===== config.mk =====
export PLATFORM = asap7
export DESIGN_NAME = exmem_stage
export DESIGN_NICKNAME = d
export VERILOG_FILES = /design/src/rtl/exmem_stage.sv
export SDC_FILE = /design/constraint.sdc
export NUM_CORES = 1
export LEC_CHECK = 0
export ABC_AREA = 1
export BUFFER_PORTS_ARGS = -buffer_cell BUFx2_ASAP7_75t_R
export CAP_MARGIN = 10
export CORE_MARGIN = 1.5
export CORE_UTILIZATION = 60
export CORNER = BC
export DETAILED_ROUTE_END_ITERATION = 10
export MAX_ROUTING_LAYER = M5
export PLACE_DENSITY = 0.88
export SYNTH_ARGS = -nofsm -noshare
export SYNTH_HDL_FRONTEND = slang
export SYNTH_SLANG_ARGS = --single-unit

===== constraint.sdc =====
# times in ps, capacitances in fF
create_clock -name CLK -period 410 [get_ports CLK]
set_clock_uncertainty 5 [all_clocks]
set_input_delay 41 -clock CLK [delete_from_list [all_inputs] [get_ports CLK]]
set_output_delay 41 -clock CLK [all_outputs]
set_load 3 [all_outputs]

===== src/rtl/exmem_stage.sv =====
// EX/MEM pipeline register and memory-stage controller: data-cache request/dhit
// handshake, pipeline stall, LL/SC link register and the MEM/WB latch.
module exmem_stage #(
    parameter int WORD_W   = 32,
    parameter int REG_W    = 5,
    parameter int LINK_LSB = 2
) (
    input  logic              CLK,
    input  logic              nRST,
    input  logic              writeEN,
    input  logic              flush,
    input  logic [WORD_W-1:0] alu_in,
    input  logic [WORD_W-1:0] store_in,
    input  logic              dMemREN_in,
    input  logic              dMemWEN_in,
    input  logic              Atomic_in,
    input  logic              MemToReg_in,
    input  logic              regWEN_in,
    input  logic [REG_W-1:0]  writeReg_in,
    input  logic              Halt_in,
    input  logic [WORD_W-1:0] pcplus4_in,
    input  logic              dhit,
    input  logic [WORD_W-1:0] dmemload,
    input  logic              snoop_inv,
    input  logic [WORD_W-1:0] snoop_addr,
    output logic              dmemREN,
    output logic              dmemWEN,
    output logic [WORD_W-1:0] dmemaddr,
    output logic [WORD_W-1:0] dmemstore,
    output logic              mem_stall,
    output logic [WORD_W-1:0] wb_wdat,
    output logic              wb_regWEN,
    output logic [REG_W-1:0]  wb_writeReg,
    output logic [WORD_W-1:0] wb_pcplus4,
    output logic              halted
);

    typedef enum logic [1:0] {ST_RUN, ST_WAIT, ST_HALTED} state_e;

    typedef struct packed {
        logic              ren;
        logic              wen;
        logic              atomic;
        logic              memtoreg;
        logic              regwen;
        logic [REG_W-1:0]  write_reg;
        logic              halt;
        logic [WORD_W-1:0] alu;
        logic [WORD_W-1:0] store;
        logic [WORD_W-1:0] pcplus4;
    } mreg_t;

    typedef struct packed {
        logic [WORD_W-1:0] wdat;
        logic              regwen;
        logic [REG_W-1:0]  write_reg;
        logic [WORD_W-1:0] pcplus4;
    } wbreg_t;

    state_e            state_q, state_d;
    mreg_t             m_q, m_d, ex;
    wbreg_t            wb_q, wb_d;
    logic              link_valid_q, link_valid_d;
    logic [WORD_W-1:0] link_addr_q, link_addr_d;

    logic halted_st, snoop_match, sc_ok, is_sc;

    function automatic logic same_word(input logic [WORD_W-1:0] a, input logic [WORD_W-1:0] b);
        return a[WORD_W-1:LINK_LSB] == b[WORD_W-1:LINK_LSB];
    endfunction

    assign ex = '{ren: dMemREN_in, wen: dMemWEN_in, atomic: Atomic_in,
                  memtoreg: MemToReg_in, regwen: regWEN_in, write_reg: writeReg_in,
                  halt: Halt_in, alu: alu_in, store: store_in, pcplus4: pcplus4_in};

    assign halted_st   = (state_q == ST_HALTED);
    assign snoop_match = snoop_inv && same_word(snoop_addr, link_addr_q);
    // An invalidation landing in the same cycle as the SC already defeats it.
    assign sc_ok       = link_valid_q && same_word(link_addr_q, m_q.alu) && !snoop_match;
    assign is_sc       = m_q.wen && m_q.atomic;

    assign dmemREN   = m_q.ren && !halted_st;
    assign dmemWEN   = m_q.wen && (!m_q.atomic || sc_ok) && !halted_st;
    assign dmemaddr  = m_q.alu;
    assign dmemstore = m_q.store;
    assign mem_stall = (dmemREN || dmemWEN) && !dhit;

    assign wb_wdat     = wb_q.wdat;
    assign wb_regWEN   = wb_q.regwen;
    assign wb_writeReg = wb_q.write_reg;
    assign wb_pcplus4  = wb_q.pcplus4;
    assign halted      = halted_st;

    always_comb begin
        // NOTE: every combinational output gets a default first so no path leaves it unassigned (no latch).
        state_d      = state_q;
        m_d          = '0;
        wb_d         = '0;
        link_valid_d = link_valid_q;
        link_addr_d  = link_addr_q;

        unique case (state_q)
            ST_RUN, ST_WAIT: begin
                if (m_q.halt && !mem_stall) state_d = ST_HALTED;
                else if (mem_stall)         state_d = ST_WAIT;
                else                        state_d = ST_RUN;
            end
            default: state_d = ST_HALTED;
        endcase

        if (mem_stall)    m_d = m_q;
        else if (flush)   m_d = '0;
        else if (writeEN) m_d = ex;

        if (!mem_stall && !halted_st) begin
            wb_d.regwen    = m_q.regwen;
            wb_d.write_reg = m_q.write_reg;
            wb_d.pcplus4   = m_q.pcplus4;
            if (is_sc)              wb_d.wdat = {{(WORD_W-1){1'b0}}, sc_ok};
            else if (m_q.memtoreg)  wb_d.wdat = dmemload;
            else                    wb_d.wdat = m_q.alu;
        end

        // Clears first, then an LL completion so it wins over a same-edge snoop.
        if (snoop_match) link_valid_d = 1'b0;
        if (!mem_stall && !halted_st) begin
            if (is_sc) link_valid_d = 1'b0;
            if (dmemWEN && !m_q.atomic && same_word(m_q.alu, link_addr_q)) link_valid_d = 1'b0;
            if (dmemREN && m_q.atomic) begin
                link_valid_d = 1'b1;
                link_addr_d  = m_q.alu;
            end
        end
    end

    // NOTE: sequential state uses non-blocking assignments so all registers update from pre-edge values.
    always_ff @(posedge CLK or negedge nRST) begin
        if (!nRST) begin
            state_q      <= ST_RUN;
            m_q          <= '0;
            wb_q         <= '0;
            link_valid_q <= 1'b0;
            link_addr_q  <= '0;
        end else begin
            state_q      <= state_d;
            m_q          <= m_d;
            wb_q         <= wb_d;
            link_valid_q <= link_valid_d;
            link_addr_q  <= link_addr_d;
        end
    end

endmodule

After elaboration in Yosys (flattened, before gate mapping) --
Index checks and enable logic that the tools add are counted. Widths: inputs -> output; s select.
Cells by class: equality and inequality tests 5, mux-type cells 13, reduce and logical (&&, ||, !) cells 23
Operators by type and width (number):
- $mux 107 | 2
- $eq 30x30->1 | 3
- $mux 70 | 1
- $mux 32 | 2
- $logic_and 1x1->1 | 13
- $mux 1 | 6
- $logic_not 1->1 | 5
- $mux 2 | 2
- $eq 2x1->1 const B | 1
- $eq 2x2->1 const B | 1
- $logic_not 2->1 | 1
- $logic_or 1x1->1 | 2
- $reduce_and 2->1 | 1
- $reduce_or 2->1 | 1
Storage, ports and cells: register bits 212, input bits 177, output and inout bits 138

Depth between registers and ports, before layout --
Gate-level depths: netlist of the first run.
depth in word-level cells 13, mapped depth 14, depth with buffers taken out 12

Worst setup path after synthesis of the first run --
OpenSTA, ideal clock, no wires.
kind reg-to-output, start register link_addr_q[13], end output port mem_stall, arrival time 218.6 ps, setup slack 145.4 ps, stages on the path, launching flop included 13, path buffers 1, cell sequence DFFASRHQNx1 -> XNOR2x2 -> NAND2x1 -> INVx1 -> NAND2x1 -> NOR2x1 -> NAND2x1 -> NOR2x1 -> AOI21x1 -> OAI21x1 -> NAND2x2 -> BUFx6f -> INVx2
On the way: longest elaborated chain between the ends 9, elaborated cells between the ends (all ways) 11
Ends and longest elaborated chain:
- start, declared | RTL line 64 | logic [WORD_W-1:0] link_addr_q, link_addr_d;
- start signal, assigned | RTL line 149 | link_addr_q <= link_addr_d;
- $eq 30x30->1 | RTL line 69 | return a[WORD_W-1:LINK_LSB] == b[WORD_W-1:LINK_LSB];
- $logic_and 1x1->1 | RTL line 77 | assign snoop_match = snoop_inv && same_word(snoop_addr, link_addr_q);
- $logic_not 1->1 | RTL line 79 | assign sc_ok = link_valid_q && same_word(link_addr_q, m_q.alu) && !snoop_match;
- $logic_and 1x1->1 * | RTL line 79
- $logic_or 1x1->1 * | RTL line 83 | assign dmemWEN = m_q.wen && (!m_q.atomic || sc_ok) && !halted_st;
- $logic_and 1x1->1 * (2 in series) | RTL line 83
- $logic_or 1x1->1 * | RTL line 86 | assign mem_stall = (dmemREN || dmemWEN) && !dhit;
- $logic_and 1x1->1 * | RTL line 86
- end, declared | RTL line 30 | output logic mem_stall,
Mark *: on every way between the ends. The rest lies on a longest branch, timed or not.

Worst setup path after layout of the first run --
start register link_addr_q[29], end output port mem_stall
The elaborated chain is that of the path after synthesis.

==> results of run 1 <==
## registers in the layout, indices dropped and copies added (netlist names)
signal	cells
dmemaddr	32
dmemstore	32
link_addr_q	30
link_valid_q	1
m_q	43
state_q	2
wb_pcplus4	32
wb_regWEN	1
wb_wdat	32
wb_writeReg	5
## report_power, final
part           internal (uW)  switching (uW)  leakage, uW  total (uW)
Combinational            144             136       0.0901         280
Sequential               506            16.6       0.0224         523
Clock                    403             274      0.00565         677
## layer usage
layer | GRT usage | wire [um]
M2 | 0.252 | 1260
M3 | 0.277 | 2170
M4 | 0.0390 | 508
M5 | 0.0384 | 266
M6 | - | 0
M7 | - | 0
## timing repair
action,CTS,global route
endpoints found under the setup margin,0,0
hold buffers,229,29
endpoints found under the hold margin,145,35
## metrics by stage
| step | power, uW | util | setup slack [ps] | hold slack [ps] |
|---|---|---|---|---|
| floorplan | 685 | - | 145 | 19.1 |
| global placement | 750 | 0.705 | 96.1 | 32.9 |
| detailed placement | 753 | 0.705 | 90.7 | 33.3 |
| CTS | 1470 | 0.787 | 28.7 | 0.0222 |
| global route | 1520 | 0.795 | 15.4 | -0.793 |
| finish | 1480 | 0.795 | 28.0 | 2.05 |
## cell type report
type,count,area share
Multi-Input combinational cell,722,0.332
Sequential cell,210,0.355
Clock inverter,2,0.000651
Tie cell,210,0.0410
Timing Repair Buffer,588,0.195
Tap cell,124,0.0161
Clock buffer,40,0.0288
Inverter,159,0.0312
## worst max-delay path by stage
stage,slack (ps),endpoint,cells after the start,startpoint
floorplan,145,mem_stall,12,link_addr_q[13]$_DFFE_PN0P_
global placement,96,wb_wdat[22]$_DFF_PN0_,11,link_addr_q[29]$_DFFE_PN0P_
detailed placement,91,wb_wdat[29]$_DFF_PN0_,11,link_addr_q[29]$_DFFE_PN0P_
CTS,29,mem_stall,12,link_addr_q[21]$_DFFE_PN0P_
global route,15,mem_stall,11,link_addr_q[29]$_DFFE_PN0P_
finish,28,mem_stall,11,link_addr_q[29]$_DFFE_PN0P_
## synthesized netlist by cell type (all sizes together)
library cell / instances / area share
NAND3: 2 / 0.0019
AOI21: 4 / 0.0027
AND3: 108 / 0.055
AO21: 4 / 0.0020
XNOR2: 34 / 0.032
XOR2: 51 / 0.048
OAI21: 112 / 0.076
BUF: 132 / 0.060
TIEHI: 1 / 0.00026
INV: 159 / 0.041
NAND2: 189 / 0.097
OA21: 92 / 0.055
AND2: 33 / 0.017
NOR2: 93 / 0.048
DFFASRHQN: 210 / 0.47
## tightest hold or removal path: stages
cell and delay, ps:
BUFx2 11, BUFx2 12, AND3x1 12, NAND2x1 9, OAI21x1 6
## layout by cell type (no fill, tap or decap), types with 4 or more instances in the layout
cell / count
BUFx2: 576
BUFx3: 12
TIEHIx1: 210
NAND2x1: 187
XNOR2x2: 34
AO21x1: 4
NOR2x1: 93
AND3x1: 108
BUFx8: 27
DFFASRHQNx1: 210
XOR2x2: 51
BUFx6f: 5
OAI21x1: 112
BUFx4: 4
AND2x2: 33
INVx1: 157
AOI21x1: 4
OA21x2: 92
## logic make-up (layout without fill, tap and decap cells)
group,after synthesis,after routing,synth area share
compound gates,212,212,0.136
xor+xnor,85,85,0.0796
buf+inv,291,789,0.101
flops,210,210,0.465
other cells,1,210,0.000256
simple gates,425,425,0.218
==> metrics.md, run 1 <==
| Metric | Value |
|---|---|
| Layout cell share with drive strength beyond 1 | `0.437` |
| Clk slew on worst S/H paths | `12 ps` |
| First-pass GRT wire length | `approximately 6.3 mm` |
| Setup tns final | `0 ps` |
| GRT Util Overall | `0.163` |
| Core area | `about 280 sq um` |
| # H-tree levels | `1` |
| Clock period minus worst slack | `382 ps` |
| P per Cell Area | `around 6600 nW/um^2` |
| Critical path capture point type | `output port` |
| Hpwl dp | `~2.8 mm` |
| Area occupied by registers | `79.6 sq um` |
| Die width | `slightly below 20 um` |
| Worst hold endpoint | `dmemaddr[30]$_DFFE_PN0N_` |
| Layout Cells excl Fill | `approximately 2.1k` |
| Placed cell areas | `199 sq um` |
| Fillers | `1148` |
| Placed cells | `1755` |
| Vias post-DR | `13.0k` |
| Via-per-instance ratio | `6.32` |
| Post-CTS Resized | `0` |
| VDD IR max | `approximately 2800 uV` |
| Worst slew pin tran | `285 ps` |
| Final Setup Violations | `0` |
| Most frequent CP cell | `NOR2x1` |
| Buf/Inv on CP | `3` |
| Yosys warns | `1` |
| Avg WL per Cell | `around 2.0 um` |
| Root Buffer | `BUFx4` |
| Tcrit/Tclk final | `0.932` |
| Final Hold Viols | `0` |
| Total CTS buffers | `24` |
| Achievable Freq | `2620 MHz` |
| Worst R2R Path Depth | `12` |
| Crit path largest cell delay | `56 ps` |
| Nets | `2092` |
| Die height | `19.9 um` |
| Max Slew Vio Count | `0` |
| Worst slew margin | `0.110` |
| Critical path peak fanout | `14` |
| Total global routing overflow | `0` |
| Pin count of the biggest net entering global routing | `between 100 and 150` |
| Clock Sinks | `210` |
| Hold crit path type | `input pin to flop` |
| Antenna cell count | `0` |
| Multi-input gate area | `74.3 sq um` |
| Top delay family on crit path | `simple AND/OR/NAND/NOR gates` |
| # DRC | `0` |
| RSZ-0062 raised after global routing | `false` |
| Arrival time worst endpoint | `336 ps` |
| Post-route ant nets | `0` |
| Outcome | `complete, no violations` |
| Area growth, synth to finish | `30.9%` |
| IO Count | `about 320` |
| Cell-by-cell trace of the critical path | `XOR2x2, NOR2x1, NAND3x1, INVx1, NAND2x1, NOR2x1, AOI21x1, OAI21x1, NAND2x2, INVx2, BUFx2` |
| FF-to-FF setup slack | `between 70 and 80 ps` |
| Seq/Total Area, Yosys | `0.465` |
| Starting density of the core | `0.607` |
| Mapped Area | `171 sq um` |
| Startpoint Class | `flop` |
| Die footprint | `396 sq um` |
| FP Rows | `62` |
| Worst Hold Launch | `alu_in[30]` |
| CTS tree | `built` |
| Post-route cell area | `224 sq um` |
| Mapped Cells | `1224` |
| Drt first pass iters | `4` |
| Slowest cell on crit path | `DFFASRHQNx1` |
| Required time worst endpoint | `approximately 360 ps` |
| Total wire length | `4.20 mm` |
| Leakage dissipation | `between 0.1 and 0.15 uW` |
| Seq cells post-synth | `210` |
| Max-Cap Viols | `0` |
| Post-CTS setup buffer count | `0` |
| Hold Path Cell Cnt | `5` |
| Number of global-route vias before repair | `12.5k` |
| Critical path type | `flop to output port` |
| Gpl congestion | `approximately 0.63` |
| Initial drt markers | `248` |
| Clk buf depth | `3` |
| Avg Cell Area, Syn | `0.140 sq um` |
| Port Buf Inserts | `312` |
| Synth unique cells | `20` |
| Worst R2R End | `dmemstore[1]$_DFFE_PN0N_` |
| Critical R2R Launch | `link_addr_q[29]$_DFFE_PN0P_` |
| Clock latency on the worst-skew pair | `73 ps` |
(Power assumes the default switching activity.)
==> run 2: changes to the inputs <==
Settings changed: ABC_AREA 1 to default, CORE_UTILIZATION 60 to 58, CTS_CLUSTER_DIAMETER from default to 10, PLACE_DENSITY 0.88 to 0.87.
==> metrics.md, run 2 <==
| Metric | Value |
|---|---|
| Yosys warns | `1 (unchanged)` |
| Clk buf depth | `3 (unchanged)` |
| Leakage dissipation | `0.102 uW (-14%)` |
| IO Count | `315 (unchanged)` |
| Layout Cells excl Fill | `1893 (-7.9%)` |
| Antenna cell count | `0 (unchanged)` |
| Adder-cell share of the synthesized area | `0 (unchanged)` |
| Critical path peak fanout | `39 (+25)` |
| Mapped Cells | `1047 (-14%)` |
| Complex-gate fraction of the synthesized area | `0.127 (-0.00848)` |
| GRT Util Overall | `0.181 (+0.0185)` |
| Avg Cell Area, Syn | `0.143 sq um (+2.3%)` |
| Placed cells | `1563 (-11%)` |
| Avg WL per Cell | `2.33 um (+14%)` |
| Max-Cap Viols | `0 (unchanged)` |
| Crit path largest cell delay | `50 ps (-6 ps)` |
| Initial drt markers | `475 (+92%)` |
| Post-synthesis simple-gate area fraction | `0.175 (-0.0431)` |
| Layout cell share with drive strength beyond 1 | `0.445 (+0.00799)` |
| Max Slew Vio Count | `0 (unchanged)` |
| Async SR Flop Fraction | `1.00 (unchanged)` |
| Post-synth top cells | `DFFASRHQNx1 (210), INVx1 (185), AO21x1 (130)` |
| Worst R2R Path Depth | `9 (-3)` |
| Slowest cell on crit path | `DFFASRHQNx1` |
| Arrival time worst endpoint | `355 ps (+19 ps)` |
| Worst slew margin | `0.00848 (-0.101)` |
| Cell-by-cell trace of the critical path | `XOR2x2, OR4x1, OR5x1, OR5x1, OR4x2, AND2x4, INVx4, BUFx2` |
| Nets | `1935 (-7.5%)` |
| Clk slew on worst S/H paths | `13 ps (about the same)` |
| Worst R2R End | `m_q[23]$_DFFE_PN0N_` |
| Power, Total | `1490 uW (+0.78%)` |
| Total global routing overflow | `0 (unchanged)` |
| Critical path capture point type | `output port` |
| Pin count of the biggest net entering global routing | `101 (-1.9%)` |
| Top-area cell type share of the netlist area | `0.531 (+0.0662)` |
| Critical R2R Launch | `link_addr_q[4]$_DFFE_PN0P_` |
| Outcome | `complete, no violations` |
| Most frequent cell after synthesis | `DFFASRHQNx1` |
| Worst Setup SP | `link_addr_q[4]$_DFFE_PN0P_` |
| Achievable Freq | `2490 MHz (-4.8%)` |
| Startpoint Class | `flop` |
| Synth unique cells | `33 (+65%)` |
| Final Setup Violations | `0 (unchanged)` |
| Xor and xnor area share after synthesis | `0.0417 (-0.0379)` |
| Top delay family on crit path | `simple AND/OR/NAND/NOR gates` |
| Synth area leaders | `DFFASRHQNx1 (53%), AND4x1 (7.7%), AO21x1 (7.6%), BUFx2 (5.8%), INVx1 (5.4%)` |
| WHS | `5.52 ps (+3.46 ps)` |
| Die footprint | `364 sq um (-8.0%)` |
| Gpl congestion | `0.712 (+14%)` |
| # H-tree levels | `1 (unchanged)` |
| Post-route setup slack | `8.55 ps (-19.4 ps)` |
| Clock Sinks | `210 (unchanged)` |
| Die height | `19.1 um (-4.1%)` |
| CTS tree | `built` |
| Drt first pass iters | `4 (unchanged)` |
| Number of global-route vias before repair | `12.2k (-2.4%)` |
| Starting density of the core | `0.586 (-0.0204)` |
| # DRC | `0 (unchanged)` |
| P per Cell Area | `7310 nW/um^2 (+11%)` |
| Post-synth top flop | `DFFASRHQNx1` |
| Max FFs per register | `43 (unchanged)` |
| Required time worst endpoint | `364 ps (about the same)` |
| Commonest non-fill, non-tap cell in the layout | `BUFx2` |
| Post-CTS Resized | `0 (unchanged)` |
| Critical path type | `flop to output port` |
| Main combinational cell family by area after synthesis | `simple AND/OR/NAND/NOR gates` |
| Core area | `255 sq um (-9.4%)` |
| Tcrit/Tclk final | `0.979 (+0.0473)` |
| Buf/Inv on CP | `2 (-1)` |
| Largest Register | `m_q` |
| FF-to-FF setup slack | `59 ps (-19 ps)` |
| First-pass GRT wire length | `6.51 mm (+2.8%)` |
| Fillers | `959 (-16%)` |
| Total wire length | `4.42 mm (+5.1%)` |
| VDD IR max | `4690 uV (+67%)` |
| FP Rows | `59 (-4.8%)` |
| Clock period minus worst slack | `401 ps (+19.4 ps)` |
| Via-per-instance ratio | `6.90 (+9.3%)` |
| Port Buf Inserts | `312 (unchanged)` |
| Vias post-DR | `13.1k (+0.71%)` |
| Most frequent CP cell | `OR5x1` |
| Synth area leader | `DFFASRHQNx1` |
| Root Buffer | `BUFx4` |
| Die width | `19.1 um (-4.1%)` |
| Hpwl dp | `2.70 mm (-3.5%)` |
| Seq cells post-synth | `210 (unchanged)` |
| Final Hold Viols | `0 (unchanged)` |
| Clock latency on the worst-skew pair | `72 ps (about the same)` |
| Post-route ant nets | `0 (unchanged)` |
| Mapped Area | `150 sq um (-12%)` |
| Total CTS buffers | `24 (unchanged)` |
| Worst slew pin tran | `317 ps (+32.3 ps)` |
| Hold crit path type | `input pin to asynchronous set/reset pin` |
| Setup WS pre-CTS | `63.0 ps (-27.7 ps)` |
| Most frequent cells in the layout | `BUFx2 (597), DFFASRHQNx1 (210), TIEHIx1 (210), INVx1 (185), AO21x1 (130)` |
| Seq/Total Area, Yosys | `0.531 (+0.0662)` |
| Area growth, synth to finish | `36.2%` |
[run 2: logic make-up (layout without fill, tap and decap cells)]
| logic type | Yosys count | count (layout) |
|---|---|---|
| other | 1 | 210 |
| xor gates and xnor gates | 39 | 39 |
| DFF | 210 | 210 |
| AOI/OAI and AO/OA | 197 | 197 |
| buffers and inverters | 323 | 842 |
| and+or+nand+nor | 277 | 277 |
[run 2: worst reg2reg max path, stage delays in order (launching register included)]
cell and delay (ps):
DFFASRHQNx1 50, XOR2x2 23, OR4x1 26, OR5x1 32
OR5x1 39, OR4x2 38, AND2x4 19, INVx4 16
BUFx6f 36, AO21x1 49
[run 2: worst max path at each step]
stage	end	depth (start not counted)
finish	mem_stall	8
global route	mem_stall	8
CTS	mem_stall	8
detailed placement	wb_wdat[0]$_DFF_PN0_	8
global placement	wb_wdat[0]$_DFF_PN0_	8
floorplan	mem_stall	9
[run 2: area by class of cell]
cell class,instances,area [sq um],area share
Tie cell,210,9.19,0.0450
Clock buffer,43,6.77,0.0331
Multi-Input combinational cell,513,51.7,0.253
Sequential cell,210,79.6,0.390
Inverter,186,8.18,0.0401
Timing Repair Buffer,613,45.3,0.222
Tap cell,118,3.44,0.0169
[run 2: layer usage]
layer | track usage | vias to the layer above | wire, um
M1 | - | 4594 | -
M2 | 0.280 | 6782 | 1180
M3 | 0.298 | 1455 | 2240
M4 | 0.0501 | 240 | 721
M5 | 0.0507 | 0 | 272
M6 | - | 0 | 0
M7 | - | - | 0
[run 2: timing repair]
item	in CTS	in global routing
hold buffers	276	3
endpoints found under the setup margin	0	1
hold endpoints to repair	142	7
setup buffers	0	8
[run 2: power by group]
group          internal, uW  switching [uW]
Combinational           151             127
Sequential              504            16.2
Clock                   417             276
Total                  1070             419
[run 2: through the flow]
step	instance area (sq um)	utilization	TNS, ps
floorplan	159	-	0
global placement	176	0.690	0
detailed placement	176	0.690	0
CTS	203	0.795	0
global route	204	0.799	-0.229
finish	204	0.799	0
==> run 3: changes to the inputs <==
Settings changed: CORE_UTILIZATION 58 to 60, CTS_BUF_LIST from default to BUFx8_ASAP7_75t_R, PLACE_DENSITY 0.87 to 0.9.
==> metrics.md, run 3 (synthesis results as in run 2) <==
| Metric | Value |
|---|---|
| Port Buf Inserts | `312 (unchanged)` |
| Arrival time worst endpoint | `352 ps (-4 ps)` |
| RSZ-0062 raised after global routing | `false` |
| Clock Sinks | `210 (unchanged)` |
| Critical path peak fanout | `63 (+62%)` |
| Most frequent cells in the layout | `BUFx2 (450), DFFASRHQNx1 (210), TIEHIx1 (210), INVx1 (194), AO21x1 (130)` |
| Top Usage Layer GRT | `M3` |
| M4 Usage GRT | `0.0490 (-0.00106)` |
| Nets | `1787 (-7.6%)` |
| Outcome | `complete, no violations` |
| Critical path capture point type | `output port` |
| Util after Layout | `0.777 (-0.0224)` |
| Area growth, synth to finish | `28.0%` |
| Hpwl dp | `2.72 mm (+0.83%)` |
| Fillers | `1053 (+9.8%)` |
| Root Buffer | `BUFx8` |
| Final Setup Violations | `0 (unchanged)` |
| CTS tree | `built` |
| Final Hold Viols | `0 (unchanged)` |
| Commonest non-fill, non-tap cell in the layout | `BUFx2` |
| M2 Track Usage GR | `0.276 (-0.00305)` |
| Tcrit/Tclk final | `0.970 (-0.00883)` |
| Worst slew pin tran | `238 ps (-78.8 ps)` |
| Drt first pass iters | `4 (unchanged)` |
| Achievable Freq | `2510 MHz (+0.91%)` |
| GRT Util Overall | `0.175 (-0.00569)` |
| Layout cell share with drive strength beyond 1 | `0.387 (-0.0583)` |
| Initial drt markers | `355 (-25%)` |
| IO Count | `315 (unchanged)` |
| Max Slew Vio Count | `0 (unchanged)` |
| Total CTS buffers | `24 (unchanged)` |
| Largest Register | `m_q` |
| Clock latency on the worst-skew pair | `63 ps (-9 ps)` |
| Worst slew margin | `0.255 (+0.246)` |
| P per Cell Area | `6880 nW/um^2 (-5.8%)` |
| Power, Total | `1320 uW (-12%)` |
| Setup tns final | `0 ps (unchanged)` |
| Die height | `18.8 um (-1.4%)` |
| Die width | `18.8 um (-1.4%)` |
| Avg WL per Cell | `2.34 um (+0.29%)` |
| Leakage dissipation | `0.0939 uW (-7.8%)` |
| Starting density of the core | `0.607 (+0.0203)` |
| Max-Cap Viols | `0 (unchanged)` |
| Pin count of the biggest net entering global routing | `109 (+7.9%)` |
| First-pass GRT wire length | `6.05 mm (-7.0%)` |
| Post-route ant nets | `0 (unchanged)` |
| Hold crit path type | `input pin to flop` |
| Required time worst endpoint | `364 ps (about the same)` |
| Number of global-route vias before repair | `11.4k (-6.8%)` |
| # DRC | `0 (unchanged)` |
| VDD IR max | `3020 uV (-36%)` |
| # H-tree levels | `1 (unchanged)` |
| M3 Use GR | `0.290 (-0.00784)` |
| Via-per-instance ratio | `7.03 (+1.7%)` |
| Startpoint Class | `flop` |
| Total wire length | `4.06 mm (-8.0%)` |
| Max FFs per register | `43 (unchanged)` |
| WHS | `4.41 ps (-1.11 ps)` |
| Gpl congestion | `0.689 (-3.2%)` |
| Clock period minus worst slack | `398 ps (-3.62 ps)` |
| Antenna cell count | `0 (unchanged)` |
| Core area | `247 sq um (-3.3%)` |
| FP Rows | `58 (-1.7%)` |
| Critical path type | `flop to output port` |
| Vias post-DR | `12.2k (-6.6%)` |
| Clk buf depth | `3 (unchanged)` |
| Total global routing overflow | `0 (unchanged)` |
| Clk slew on worst S/H paths | `14 ps (about the same)` |
| Die footprint | `354 sq um (-2.8%)` |
[run 3: cell count changes in the layout (fill, tap and decap cells not counted), sizes merged]
cell / delta
BUF: -166
INV: +11
CKINVDC: +1
[run 3: final timing paths]
path / startpoint / endpoint / slack, ps / depth (start not counted)
max: link_addr_q[4]$_DFFE_PN0P_ / mem_stall / 12 / 8
min: pcplus4_in[19] / m_q[19]$_DFFE_PN0N_ / 4 / 4
max reg2reg: link_addr_q[4]$_DFFE_PN0P_ / m_q[10]$_DFFE_PN0N_ / 46 / 8
min reg2reg: m_q[96]$_DFFE_PN0N_ / state_q[1]$_DFF_PN0_ / 34 / 1
max in group asynchronous: nRST / dmemaddr[29]$_DFFE_PN0N_ / 263 / 3
min in group asynchronous: nRST / m_q[15]$_DFFE_PN0N_ / 7 / 2
[run 3: repair_timing]
| action | CTS | global route |
|---|---|---|
| setup buffers | 0 | 1 |
| hold endpoints to repair | 138 | 4 |
| hold buffers | 138 | 1 |
| resized for setup | 1 | 2 |
| setup endpoints to repair | 1 | 1 |
[run 3: routing by layer]
| metal | part of all wire | wire length [um] | vias up |
|---|---|---|---|
| M1 | - | - | 4292 |
| M2 | 0.27 | 1110 | 6400 |
| M3 | 0.50 | 2050 | 1258 |
| M4 | 0.16 | 651 | 253 |
| M5 | 0.061 | 249 | 0 |
| M6 | 0 | 0 | 0 |
| M7 | 0 | 0 | - |
[run 3: cell type report]
cell class,count,area [sq um],area share
Clock inverter,12,0.642,0.00335
Sequential cell,210,79.6,0.415
Timing Repair Buffer,465,34.5,0.180
Tie cell,210,9.19,0.0479
Inverter,186,8.41,0.0439
Tap cell,116,3.38,0.0176
Multi-Input combinational cell,513,51.7,0.269
Clock buffer,25,4.37,0.0228
[run 3: worst max-delay path, stage by stage (launching register included)]
cell,delay (ps)
DFFASRHQNx1,53
XOR2x2,24
OR4x1,25
OR5x1,32
OR5x1,38
OR4x2,36
AND2x4,19
CKINVDCx8,19
BUFx2,27
[run 3: where the power goes]
| group | switching [uW] | internal [uW] | total, uW |
|---|---|---|---|
| logic | 116 | 128 | 245 |
| registers | 16.4 | 504 | 521 |
| clock network | 271 | 283 | 554 |
| total | 403 | 916 | 1320 |
[run 3: stage by stage]
stage / area, sq um / cells / setup WS (ps)
global route: 192 / 1737 / 4.30
global placement: 176 / 1560 / 47.1
finish: 192 / 1737 / 12.2
floorplan: 159 / 1256 / 107
detailed placement: 176 / 1560 / 44.4
CTS: 191 / 1735 / 6.73
